<file path="src/rtl/gf163_reduce.sv">
// gf163_reduce
// Reduces the unreduced 326-bit product of the 163x163 GF(2) multiplier
// modulo f(x) = x^163 + x^7 + x^6 + x^3 + 1. The work is done in two folds:
// the first is registered and the second is combinational in front of an
// output FIFO.
//
// The multiplier upstream cannot stall. To make that safe, this block only
// lets a multiply launch when it already holds FIFO space for the result.
// It does this with a credit counter.
//
// Ports
//   clk          in   rising-edge clock
//   rst          in   asynchronous active-high reset
//   issue_valid  in   upstream launches a multiply this cycle
//   issue_ready  out  credit available; launch counts only with issue_valid
//   d[325:0]     in   unreduced product, sampled MULT_LAT cycles after launch
//   res_valid    out  FIFO head valid
//   res_ready    in   consumer takes the head
//   res[162:0]   out  reduced result (zero while the FIFO is empty)
//   busy         out  at least one operation outstanding
//   overflow_err out  sticky: launch attempted without a credit
module gf163_reduce #(
  parameter int MULT_LAT = 2,
  parameter int DEPTH    = 4
) (
  input  logic         clk,
  input  logic         rst,
  input  logic         issue_valid,
  output logic         issue_ready,
  input  logic [325:0] d,
  output logic         res_valid,
  input  logic         res_ready,
  output logic [162:0] res,
  output logic         busy,
  output logic         overflow_err
);

  localparam int CW = $clog2(DEPTH + 1);
  localparam int PW = (DEPTH > 1) ? $clog2(DEPTH) : 1;

  logic [CW-1:0]       credit;
  logic                accept;
  logic                pop;
  logic [MULT_LAT-1:0] tag;
  logic                s0_valid;
  logic [162:0]        hi;
  logic [169:0]        s1_next;
  logic [169:0]        r1;
  logic                v1;
  logic [6:0]          h2;
  logic [162:0]        r;
  logic [162:0]        mem [DEPTH];
  logic [PW-1:0]       wr_ptr;
  logic [PW-1:0]       rd_ptr;
  logic [CW-1:0]       fifo_count;

  assign issue_ready = (credit < CW'(DEPTH));
  assign accept      = issue_valid && issue_ready;
  assign res_valid   = (fifo_count != '0);
  assign pop         = res_valid && res_ready;
  assign busy        = (credit != '0);
  assign s0_valid    = tag[MULT_LAT-1];

  // A tag travels alongside each launched multiply. When the tag reaches the
  // end of this shift register, the product on d belongs to that launch.
  always_ff @(posedge clk or posedge rst) begin
    if (rst) begin
      tag <= '0;
    end else begin
      tag[0] <= accept;
      for (int i = 1; i < MULT_LAT; i++) begin
        tag[i] <= tag[i-1];
      end
    end
  end

  // First fold: x^163 == x^7 + x^6 + x^3 + 1. The upper half is therefore
  // folded down with four shifted copies. This leaves up to 7 bits above
  // x^162.
  assign hi      = d[325:163];
  assign s1_next = {7'b0, d[162:0]} ^ {7'b0, hi} ^ ({7'b0, hi} << 3)
                 ^ ({7'b0, hi} << 6) ^ ({7'b0, hi} << 7);

  always_ff @(posedge clk) begin
    if (s0_valid) begin
      r1 <= s1_next;
    end
  end

  always_ff @(posedge clk or posedge rst) begin
    if (rst) begin
      v1 <= 1'b0;
    end else begin
      v1 <= s0_valid;
    end
  end

  // Second fold: h2 has degree <= 6, so the folded terms reach degree 13 at
  // most. The result is fully reduced after this step.
  assign h2 = r1[169:163];
  assign r  = r1[162:0] ^ {156'b0, h2} ^ ({156'b0, h2} << 3)
            ^ ({156'b0, h2} << 6) ^ ({156'b0, h2} << 7);

  // FIFO storage carries no reset. Only the pointers and count decide what
  // is visible.
  always_ff @(posedge clk) begin
    if (v1) begin
      mem[wr_ptr] <= r;
    end
  end

  // Pointers wrap modulo DEPTH. The count tracks occupancy and supports
  // simultaneous push and pop.
  always_ff @(posedge clk or posedge rst) begin
    if (rst) begin
      wr_ptr     <= '0;
      rd_ptr     <= '0;
      fifo_count <= '0;
    end else begin
      if (v1) begin
        wr_ptr <= (wr_ptr == PW'(DEPTH - 1)) ? '0 : wr_ptr + PW'(1);
      end
      if (pop) begin
        rd_ptr <= (rd_ptr == PW'(DEPTH - 1)) ? '0 : rd_ptr + PW'(1);
      end
      case ({v1, pop})
        2'b10:   fifo_count <= fifo_count + CW'(1);
        2'b01:   fifo_count <= fifo_count - CW'(1);
        default: fifo_count <= fifo_count;
      endcase
    end
  end

  // A credit is held from launch until the result is consumed. This bounds
  // the number of products in flight to the FIFO capacity.
  always_ff @(posedge clk or posedge rst) begin
    if (rst) begin
      credit <= '0;
    end else begin
      case ({accept, pop})
        2'b10:   credit <= credit + CW'(1);
        2'b01:   credit <= credit - CW'(1);
        default: credit <= credit;
      endcase
    end
  end

  // A launch attempt without a credit cannot be honoured. It is flagged
  // until reset.
  always_ff @(posedge clk or posedge rst) begin
    if (rst) begin
      overflow_err <= 1'b0;
    end else if (issue_valid && !issue_ready) begin
      overflow_err <= 1'b1;
    end
  end

  assign res = res_valid ? mem[rd_ptr] : '0;

endmodule

</file>
<file path="config.mk">
export PLATFORM = ihp-sg13g2
export DESIGN_NAME = gf163_reduce
export DESIGN_NICKNAME = d
export VERILOG_FILES = /design/src/rtl/gf163_reduce.sv
export SDC_FILE = /design/constraint.sdc
export NUM_CORES = 1
export LEC_CHECK = 0
export ABC_AREA = 1
export BUFFER_PORTS_ARGS = -buffer_cell sg13g2_buf_2
export CAP_MARGIN = 15
export CORE_ASPECT_RATIO = 1.75
export CORE_MARGIN = 18
export CORE_UTILIZATION = 30
export CTS_CLUSTER_SIZE = 8
export DETAILED_ROUTE_END_ITERATION = 8
export PLACE_DENSITY = 0.49
export SLEW_MARGIN = 25
export SYNTH_ARGS = -nofsm -noshare
export SYNTH_HDL_FRONTEND = slang
export SYNTH_SLANG_ARGS = --single-unit
</file>
<file path="constraint.sdc">
create_clock -name clk -period 1.2 [get_ports clk]
set_input_delay 0.24 -clock clk [delete_from_list [all_inputs] [get_ports clk]]
set_output_delay 0.24 -clock clk [all_outputs]
set_load 0.01 [all_outputs]
</file>
### Yosys cells after proc, flatten, opt, wreduce, memory -nomap -nowiden

Memories as Yosys holds them, arrays and structs flattened.
Index checks and enable logic that the tools add are counted.

| storage, ports and cells | value |
|---|---|
| output and inout bits | 167 |
| word-level logic and storage cells | 45 |
| memories kept | 1 |
| flip-flop bits (word level) | 184 |
| memory bits (writable) | 652 |
| bits of input ports | 330 |

Memories:

| name | depth | width | read ports | clocked after memory_dff | wr ports | line | text |
|---|---|---|---|---|---|---|---|
| mem | 4 | 163 | 1 | 0 | 1 | 52 | `logic [162:0] mem [DEPTH];` |

| cells by class | value |
|---|---|
| equality and inequality tests | 6 |
| add/sub/neg operators | 6 |
| order comparisons | 1 |
| reduce and logical (&&, ||, !) cells | 8 |
| bitwise logic cells | 8 |
| muxes and demuxes | 7 |

Operator list:

| operator | number |
|---|---|
| $xor A169 B170 Y170 | 1 |
| $xor A166 B169 Y169 | 1 |
| $xor A163 B166 Y166 | 1 |
| $mux W163 | 1 |
| $xor A163 B10 Y163 | 1 |
| $xor A163 B13 Y163 | 1 |
| $xor A163 B14 Y163 | 1 |
| $xor A163 B163 Y163 | 1 |
| $xor A163 B7 Y163 | 1 |
| $pmux W3 S2 | 2 |
| $eq A2 B2 Y1 const B | 4 |
| $add A3 B1 Y3 const B | 2 |
| $reduce_bool A3 Y1 | 2 |
| $sub A3 B1 Y3 const B | 2 |
| $add A2 B1 Y2 const B | 2 |
| $eq A2 B1 Y1 const B | 2 |
| $mux W2 | 2 |
| $reduce_bool A2 Y1 | 2 |
| $logic_and A1 B1 Y1 | 3 |
| $lt A3 B3 Y1 const B | 1 |
| $mux W1 | 2 |
| $logic_not A1 Y1 | 1 |

### Longest topological paths before layout

Gate-level depths: netlist of run 1.

| depth | value |
|---|---|
| word-level depth | 4 |
| mapped depth | 11 |
| gate-level depth less buffers | 9 |

### Least setup slack after synthesis of run 1

Ideal clock, no wire load.

| timing path | value |
|---|---|
| path kind | register -> output |
| from | reg fifo_count[0] |
| to | out res[102] |
| required time | 0.960 ns |
| arrival | 0.768 ns |
| buffers on the path | 4 |
| stages on the path, launching flop included | 9 |
| setup slack | 0.192 ns |
| path through | dfrbpq_1 -> buf_8 -> nor2_2 -> nand2_2 -> inv_1 -> buf_4 -> buf_8 -> buf_8 -> a21oi_1 |

| between the ends | value |
|---|---|
| cells in the longest elaborated chain, start to end | 2 |

RTL lines:

| element | line | text |
|---|---|---|
| start, declared | 55 | `logic [CW-1:0] fifo_count;` |
| start signal, assigned | 127 | `2'b10: fifo_count <= fifo_count + CW'(1);` |
| start signal, assigned | 128 | `2'b01: fifo_count <= fifo_count - CW'(1);` |
| start signal, assigned | 129 | `default: fifo_count <= fifo_count;` |
| $reduce_bool A3 Y1 | 59 | `assign res_valid = (fifo_count != '0);` |
| via res_valid | 31 | `output logic res_valid,` |
| $mux W163 | 158 | `assign res = res_valid ? mem[rd_ptr] : '0;` |
| end, declared | 33 | `output logic [162:0] res,` |

The timed path passes the listed nets, and every way through them passes these cells.

### Worst setup path in the final report of run 1

| timing path | value |
|---|---|
| from | reg rd_ptr[0] |
| to | out res[57] |

| between the ends | value |
|---|---|
| cells in the longest elaborated chain, start to end | 2 |

RTL lines:

| element | line | text |
|---|---|---|
| start, declared | 54 | `logic [PW-1:0] rd_ptr;` |
| start signal, assigned | 124 | `rd_ptr <= (rd_ptr == PW'(DEPTH - 1)) ? '0 : rd_ptr + PW'(1);` |
| $mem_v2 Z4 W163 | - |  |
| $mux W163 | 158 |  |

No other way between the ends.

==> results.toml, run 1 <==
[outcome]
status = "finished, violations left"
failed_checks = "max-fanout violations, negative setup slack"

[global_routing]
first_global_vias = 37300
gr-total-overflow = 0
grt_max_degree = 17
grt_usage = 0.0821
grt_pass1_wl_um = 289000
antenna_found_initial = 2

[drt]
drt-total-wl_um = 200000
drt_iter0_markers = 1614
ant_nets = 0
wl_per_cell_um = 29.6
via_per_inst = 5.40
drt_first_pass_iters = 5
drcViolationCount = 0
num_vias = 36400

[cells_and_area]
instances_no_fill = 6738
fin_util = 0.396
fillers = 16800
finalInstanceArea_um2 = 106000
antenna_cells = 0
seqCellArea_um2 = 41000
multi_input_area_um2 = 33600
area_growth_pct = 31.1
layout-drive-gt1-share = 0.203
layout.nets = 7062

[worst_setup_path]
required_ns = 0.96
cpMaxStageDelayCell = "dfrbpq_2"
path_delay_family = "buffers and inverters"
path_class = "reg2out"
crit_arrival_ns = 1.49
cp_num_buf_inv = 7
crit_fanout = 6
crit_path_end_kind = "output pin"
crit_path_max_incr_delay_ns = 0.21
start_kind = "flop"
timing.critical_path.mode_cell = "buf_16"
cp_cell_sequence = "buf_8, buf_16, buf_16, buf_16, buf_1, buf_8, nand2b_1, nand3_1, a21oi_2, buf_2"

[run]
maxCapViolations = 0

[die]
initial_utilization = 0.302
core_area_um2 = 269000
ios = 497
die_w_um = 429
dieArea_um2 = 311000
taps = 0
rows = 181
die_y_um = 724

[cts]
path_clk_slew_ns = 0.03
cts.sinks = 836
cts_tree = "built"
htreeDepth = 4
cts_buffers = 122
clk_latency_ns = 0.38
cts_buffer_depth = 3
cts_root_buffer = "buf_16"

[timing]
rsz0062_at_grt = "yes"
max_freq_mhz = 577
slew_violations = 0
final-hold-violation-count = 0
setup_viol = 163
fin_crit_sh = 1.44
whs_ns = 0.140
worst_slew_pin_slew_ns = 0.279
finClkSkew_ns = 0.0121
layout_setup_ws_ns = -0.533
drv_fanout = 1
fin_crit_ns = 1.73
slew_headroom = 0.889

[power]
powerDensity_nw_per_um2 = 1310
power_uw = 139000
p_leak_uw = 10.9
ir_drop_mv = 54.7

[yosys]
synth_top_area_frac = 0.505
syn_inst = 4975
ys_ff_latch = 836
ys_warn_count = 1
yosysTopAreaCell = "dfrbpq_1"
avgSynthCellArea_um2 = 16.3
ys.flop_type = "dfrbpq_1"
synth_area_leaders = "dfrbpq_1, xnor2_1, a21oi_1, o21ai_1, nor2_1"
synth_cell_types = 24
syn_area_um2 = 81100
synth-seq-area-share = 0.505

[placement]
finalWeightedCongestion = 0.530
place_inst = 6540
dp_hpwl_um = 162000
port_buffers = 496
place_area_um2 = 94800

[worst_hold_path]
hp-class = "in2reg"
-- metrics by stage --
stage | setup TNS (ns) | setup WS [ns]
after floorplan | 0 | 0.192
after global placement | -23.40 | -0.357
after detailed placement | -36.16 | -0.664
after CTS | -91.65 | -0.642
after global routing | -103.62 | -0.722
final | -64.32 | -0.533
-- path summary, 6_finish.rpt --
| check | from | to | slack (ns) | depth (start not counted) |
|---|---|---|---|---|
| worst max-delay path | rd_ptr[0] | res[57] | -0.53 | 10 |
| worst min-delay path | d[12] | r1[12] | 0.14 | 4 |
| worst max register to register | wr_ptr[0] | mem[3][23] | 0.07 | 8 |
| min in group asynchronous | rst | fifo_count[2] | 0.29 | 2 |
| max in group asynchronous | rst | rd_ptr[0] | 0.71 | 3 |
| worst min register to register | tag[0] | tag[1] | 0.19 | 0 |
-- cells in the final DEF, fill, tap and decap left out, types with 191 or more instances in the layout --
cell type  instances
o21ai_1          473
a21oi_1          634
tiehi            822
xnor2_1          644
buf_1            212
a21oi_2          209
nor2_1           513
dfrbpq_1         829
nand2b_1         318
buf_16           228
inv_1            399
buf_2            611
buf_8            191
nand2_1          305
-- power breakdown --
group	internal [uW]	switching (uW)	total, uW
logic	26400	27900	54300
registers	55500	4830	60300
clock network	15600	8820	24400
-- synthesized netlist by cell type (all sizes together) (9+ instances only) --
| cell type | count |
|---|---|
| a21oi | 843 |
| buf | 414 |
| dfrbpq | 836 |
| inv | 405 |
| mux2 | 9 |
| nand2 | 318 |
| nand2b | 320 |
| nand3 | 162 |
| nor2 | 517 |
| o21ai | 473 |
| xnor2 | 644 |
| xor2 | 28 |
-- layer usage --
layer   wire length, um  global-route usage  share of wire
Metal5               28                   0        0.00014
Metal4             3880             0.00267          0.019
Metal2           116000               0.217           0.58
Metal3            79700               0.118           0.40
-- final cells by class --
| type | count | share of cell area |
|---|---|---|
| clock inverter | 1 | 0.000102 |
| tie | 822 | 0.0561 |
| multi-input combinational | 3319 | 0.316 |
| clock buffer | 129 | 0.0550 |
| inverter | 405 | 0.0211 |
| timing repair buffer | 1226 | 0.167 |
| sequential | 836 | 0.385 |
-- cell families after synthesis --
logic type,Yosys count,share of synthesized area
multiplexers,9,0.00201
buffers and inverters,819,0.0954
AND/OR/NAND/NOR,1321,0.130
other,1,0.0000895
XOR/XNOR,672,0.120
flip-flops,836,0.505
AO/OA/AOI/OAI,1317,0.147
-- sequential cells by signal, indices dropped and copies added, names as in the netlist --
signal,cells
rd_ptr,2
r1,170
fifo_count,3
mem,652
credit,3
tag,2
v1,1
wr_ptr,2
overflow_err,1
-- repair_timing --
| item | in CTS | in global routing |
|---|---|---|
| setup endpoints to repair | 214 | 269 |
| gates cloned | 0 | 0 |
| setup buffers | 44 | 31 |
| gates resized for setup | 428 | 168 |
| endpoints found under the hold margin | 14 | 0 |
| pin swaps | 239 | 115 |
| hold buffers | 17 | 0 |
-- worst reg2reg max path: stages (launching register included) --
cell,delay [ns]
dfrbpq_2,0.20
inv_1,0.06
nor3_2,0.11
buf_2,0.11
buf_8,0.10
buf_8,0.12
buf_1,0.17
nor2_1,0.06
a21oi_1,0.07
No activity file was read; power rests on OpenSTA's default activity.
==> run 2: changes to the inputs <==
--- a/config.mk
+++ b/config.mk
@@ -8,13 +8,11 @@
 export ABC_AREA = 1
 export BUFFER_PORTS_ARGS = -buffer_cell sg13g2_buf_2
 export CAP_MARGIN = 15
-export CORE_ASPECT_RATIO = 1.75
 export CORE_MARGIN = 18
 export CORE_UTILIZATION = 30
 export CTS_CLUSTER_SIZE = 8
 export DETAILED_ROUTE_END_ITERATION = 8
 export PLACE_DENSITY = 0.49
-export SLEW_MARGIN = 25
 export SYNTH_ARGS = -nofsm -noshare
 export SYNTH_HDL_FRONTEND = slang
 export SYNTH_SLANG_ARGS = --single-unit
==> run 2 against run 1 <==
The flow still finishes with violations (max-fanout violations, negative setup slack); register-to-register slack worse by 0.07 ns; combinational power is 1% lower; final area up 3.9%; clock skew is 0.039 ns higher; global-route usage is 1.1 points lower; first-iteration DRC count fell by 29%; sequential share of layout area is 1.4 points lower; core utilization grew 1.5 points; critical path depth did not move; critical endpoint is now res[149]; largest power group unchanged.
==> results.toml, run 2 (synthesis results as in run 1) <==
[timing]
slew_violations = 0
layout_setup_ws_ns = -0.445
final-hold-violation-count = 0
fin_crit_ns = 1.64
setup_viol = 219
slew_headroom = 0.867
worst_slew_pin_slew_ns = 0.334
max_freq_mhz = 608
tns_ns = -66.65
fin_crit_sh = 1.37
whs_ns = 0.195
drv_fanout = 1
finClkSkew_ns = 0.0507
rsz0062_at_grt = "yes"

[cells_and_area]
antenna_cells = 0
area_growth_pct = 36.2
instances_no_fill = 6951
fillers = 16500
multi_input_area_um2 = 33700
mostFrequentLayoutCell = "dfrbpq_1"
layout_common_cells = "dfrbpq_1, tiehi, xnor2_1"
layout.nets = 7274
layout-drive-gt1-share = 0.198
top_register = "mem"
top_regs = "mem: 652 flops, r1: 170 flops"
seqCellArea_um2 = 41000
fin_util = 0.411
largest_reg_flops = 652

[outcome]
failed_checks = "max-fanout violations, negative setup slack"
status = "finished, violations left"

[cts]
clk_latency_ns = 0.42
cts.sinks = 836
cts_buffers = 122
cts_buffer_depth = 3
htreeDepth = 4
cts_tree = "built"
path_clk_slew_ns = 0.03
cts_root_buffer = "buf_16"

[drt]
via_per_inst = 5.13
drt_iter0_markers = 1147
wl_metal2_um = 97200
metal3_length_um = 77800
dr_wl_metal4_um = 1020
drt_first_pass_iters = 4
num_vias = 35700
drcViolationCount = 0
drt-total-wl_um = 176000
ant_nets = 0
wl_per_cell_um = 25.3

[power]
ir_drop_mv = 49.2
power_uw = 138000
powerDensity_nw_per_um2 = 1250
p_leak_uw = 10.8

[worst_setup_path]
crit_path_max_incr_delay_ns = 0.20
required_ns = 0.96
crit_arrival_ns = 1.40
cp_cell_sequence = "inv_4, buf_16, buf_16, buf_16, buf_16, buf_16, nand2b_1, nand3_1, a21oi_2, buf_2"
timing.critical_path.mode_cell = "buf_16"
crit_path_end_kind = "output pin"
crit_fanout = 8
cp_num_buf_inv = 7
path_delay_family = "buffers and inverters"
start_kind = "flop"
path_class = "reg2out"
cpMaxStageDelayCell = "dfrbpq_2"

[placement]
place_inst = 6502
dp_hpwl_um = 137000
port_buffers = 496
finalWeightedCongestion = 0.518

[global_routing]
grt_max_degree = 17
antenna_found_initial = 0
grt_usage = 0.0712
grt_pass1_wl_um = 261000
first_global_vias = 37700
gr-total-overflow = 0

[die]
taps = 0
dieArea_um2 = 309000
ios = 497
die_w_um = 556
core_area_um2 = 269000
rows = 137
die_y_um = 556
initial_utilization = 0.302

[run]
maxCapViolations = 0

[worst_hold_path]
hp-class = "in2reg"
## run 2: timing repair
action | CTS | global route
pin swaps | 157 | 96
hold endpoints to repair | 24 | 119
endpoints found under the setup margin | 178 | 522
setup buffers | 26 | 47
hold buffers | 26 | 225
resized for setup | 382 | 281
## run 2: path summary, 6_finish.rpt
check / start / to / slack [ns] / depth (start not counted)
setup / recovery: rd_ptr[0] / res[149] / -0.44 / 10
hold / removal: d[274] / r1[118] / 0.20 / 4
setup reg to reg: wr_ptr[1] / mem[1][65] / 0 / 9
hold reg to reg: tag[0] / tag[1] / 0.20 / 0
max in group asynchronous: rst / rd_ptr[1] / 0.38 / 4
min in group asynchronous: rst / credit[2] / 0.57 / 3
## run 2: where the power goes
part / switching [uW] / internal [uW]
Combinational: 26400 / 27300
Clock: 8590 / 15700
Sequential: 4340 / 55500
## run 2: stage by stage
step                      setup WS [ns]  area (um^2)
after floorplan                   0.192        87100
after global placement           -0.226        94100
after detailed placement         -0.399        94200
after CTS                        -0.630       104000
after global routing             -0.907       110000
final                            -0.445       110000
## run 2: cell type report
type                            count  share of cell area
Clock buffer                      130              0.0532
Clock inverter                      1           0.0000493
Inverter                          405              0.0203
Multi-Input combinational cell   3319               0.305
Sequential cell                   836               0.371
Tie cell                          822              0.0540
Timing Repair Buffer             1438               0.196
## run 2: routing by layer
layer / track usage / vias to the layer above / share of wire
Metal1: - / 19700 / -
Metal2: 0.168 / 15800 / 0.55
Metal3: 0.120 / 149 / 0.44
Metal4: 0.000372 / 0 / 0.0058
Metal5: 0 / - / 0
## run 2: tightest hold or removal path, stage by stage
cell     delay, ns
buf_2         0.08
xnor2_1       0.08
xnor2_1       0.08
a21oi_1       0.05
==> run 3: changes to the inputs <==
--- a/config.mk
+++ b/config.mk
@@ -12,7 +12,6 @@
 export CORE_UTILIZATION = 30
 export CTS_CLUSTER_SIZE = 8
 export DETAILED_ROUTE_END_ITERATION = 8
-export PLACE_DENSITY = 0.49
 export SYNTH_ARGS = -nofsm -noshare
 export SYNTH_HDL_FRONTEND = slang
 export SYNTH_SLANG_ARGS = --single-unit
==> run 3 against run 2 <==
The flow still finishes with violations (max-fanout violations, negative setup slack); clock power is essentially flat; total power rose by 1.9%; hold slack gained 0.0035 ns; sequential power hardly changed; highest routed layer is now Metal5; critical path depth decreased by 2; maximum frequency is 0.12% higher; die area is the same; critical path type unchanged; clock-buffer cell count fell by 1; final cell count grew 0.26%.
==> results.toml, run 3 (synthesis results as in run 1) <==
[drt]
drt-total-wl_um = 183000
drcViolationCount = 0
via_per_inst = 5.35
drt_first_pass_iters = 5
drt_iter0_markers = 1876
ant_nets = 0
num_vias = 37300
wl_per_cell_um = 26.3

[cts]
cts_tree = "built"
cts_buffers = 122
cts_buffer_depth = 3
path_clk_slew_ns = 0.03
cts.sinks = 836
cts_root_buffer = "buf_16"
htreeDepth = 4
clk_latency_ns = 0.41

[outcome]
status = "finished, violations left"
failed_checks = "max-fanout violations, negative setup slack"

[worst_setup_path]
crit_arrival_ns = 1.40
path_class = "reg2out"
start_kind = "flop"
crit_fanout = 7
required_ns = 0.96
regToRegStartpoint = "v1"
crit_path_end_kind = "output pin"
crit_start = "rd_ptr[0]"

[cells_and_area]
top_register = "mem"
area_growth_pct = 37.7
mostFrequentLayoutCell = "dfrbpq_1"
fillers = 16000
seqCellArea_um2 = 41000
fin_util = 0.415
layout-drive-gt1-share = 0.216
multi_input_area_um2 = 34200
layout_common_cells = "dfrbpq_1, tiehi, xnor2_1"
layout.nets = 7287
top_regs = "mem: 652 flops, r1: 170 flops"
largest_reg_flops = 652

[placement]
pre_cts_ws_ns = -0.205
finalWeightedCongestion = 0.521
dp_hpwl_um = 140000
port_buffers = 496

[timing]
max_freq_mhz = 609
fin_crit_ns = 1.64
setup_viol = 225
slew_headroom = 0.893
rsz0062_at_grt = "yes"
tns_ns = -69.88
finClkSkew_ns = 0.0577
layout_setup_ws_ns = -0.443
worst_slew_pin_slew_ns = 0.269
fin_crit_sh = 1.37
final-hold-violation-count = 0
slew_violations = 0
drv_fanout = 2

[worst_hold_path]
hp-class = "in2reg"
hp-start = "d[278]"

[power]
ir_drop_mv = 24.7
power_uw = 140000
powerDensity_nw_per_um2 = 1260
p_leak_uw = 10.8

[die]
ios = 497
taps = 0
dieArea_um2 = 309000
rows = 137
initial_utilization = 0.302
die_w_um = 556
die_y_um = 556
core_area_um2 = 269000

[global_routing]
gr-total-overflow = 0
grt_usage = 0.0719
grt_max_degree = 17
grt_pass1_wl_um = 265000
antenna_found_initial = 1
first_global_vias = 37300

[run]
maxCapViolations = 0
-- run 3: cell count changes in the layout (fill, tap and decap cells not counted), moves of 28 or more --
cell           delta
buf_16           +28
a21oi_2          +56
dlygate4sd3_1    -47
buf_1            +39
a21oi_1          -56
nor2_1           -51
nor2_2           +51
-- run 3: final timing paths --
kind | end | slack [ns] | cells after the start
max | res[155] | -0.44 | 8
min | r1[122] | 0.20 | 4
max reg2reg | mem[1][82] | -0.09 | 12
min reg2reg | tag[1] | 0.24 | 0
max in group asynchronous | rd_ptr[0] | 0.33 | 4
min in group asynchronous | overflow_err | 0.63 | 3
-- run 3: worst max-delay path: stages, from the launching register on --
cell      delay (ns)
dfrbpq_2        0.21
buf_1           0.09
buf_8           0.09
buf_8           0.09
buf_4           0.09
nand2b_1        0.06
nand3_1         0.15
a21oi_2         0.14
buf_2           0.12
-- run 3: final cells by class --
type                            instances  share of cell area
Antenna cell                            6            0.000292
Multi-Input combinational cell       3319               0.306
Clock buffer                          129              0.0524
Timing Repair Buffer                 1451               0.201
Inverter                              405              0.0202
Clock inverter                          1           0.0000974
Sequential cell                       836               0.367
Tie cell                              822              0.0534
-- run 3: per-layer routing --
layer,up-vias,wire length [um],global-route usage,part of all wire
Metal5,-,21,0,0.00011
Metal4,2,4570,0.00158,0.025
Metal3,606,76600,0.114,0.42
Metal2,16900,102000,0.178,0.56
Metal1,19800,-,-,-
-- run 3: metrics by stage --
stage / cell area (um^2) / hold slack, ns / cells
after floorplan: 87100 / 0.184 / 5796
after global placement: 94500 / 0.204 / 6539
after detailed placement: 94500 / 0.193 / 6543
after CTS: 104000 / 0.000336 / 6691
after global routing: 112000 / 0.00448 / 6963
final: 112000 / 0.199 / 6969
-- run 3: what timing repair did --
item	in CTS	in global routing
hold endpoints to repair	9	97
hold buffers	9	195
setup buffers	11	88
endpoints found under the setup margin	225	402
resized for setup	402	432
pin swaps	138	129
-- run 3: power by group --
| group | switching (uW) | internal (uW) | total, uW |
|---|---|---|---|
| Combinational | 27700 | 28300 | 56000 |
| Sequential | 4680 | 55500 | 60100 |
| Clock | 8600 | 15600 | 24200 |
| Total | 40900 | 99400 | 140000 |
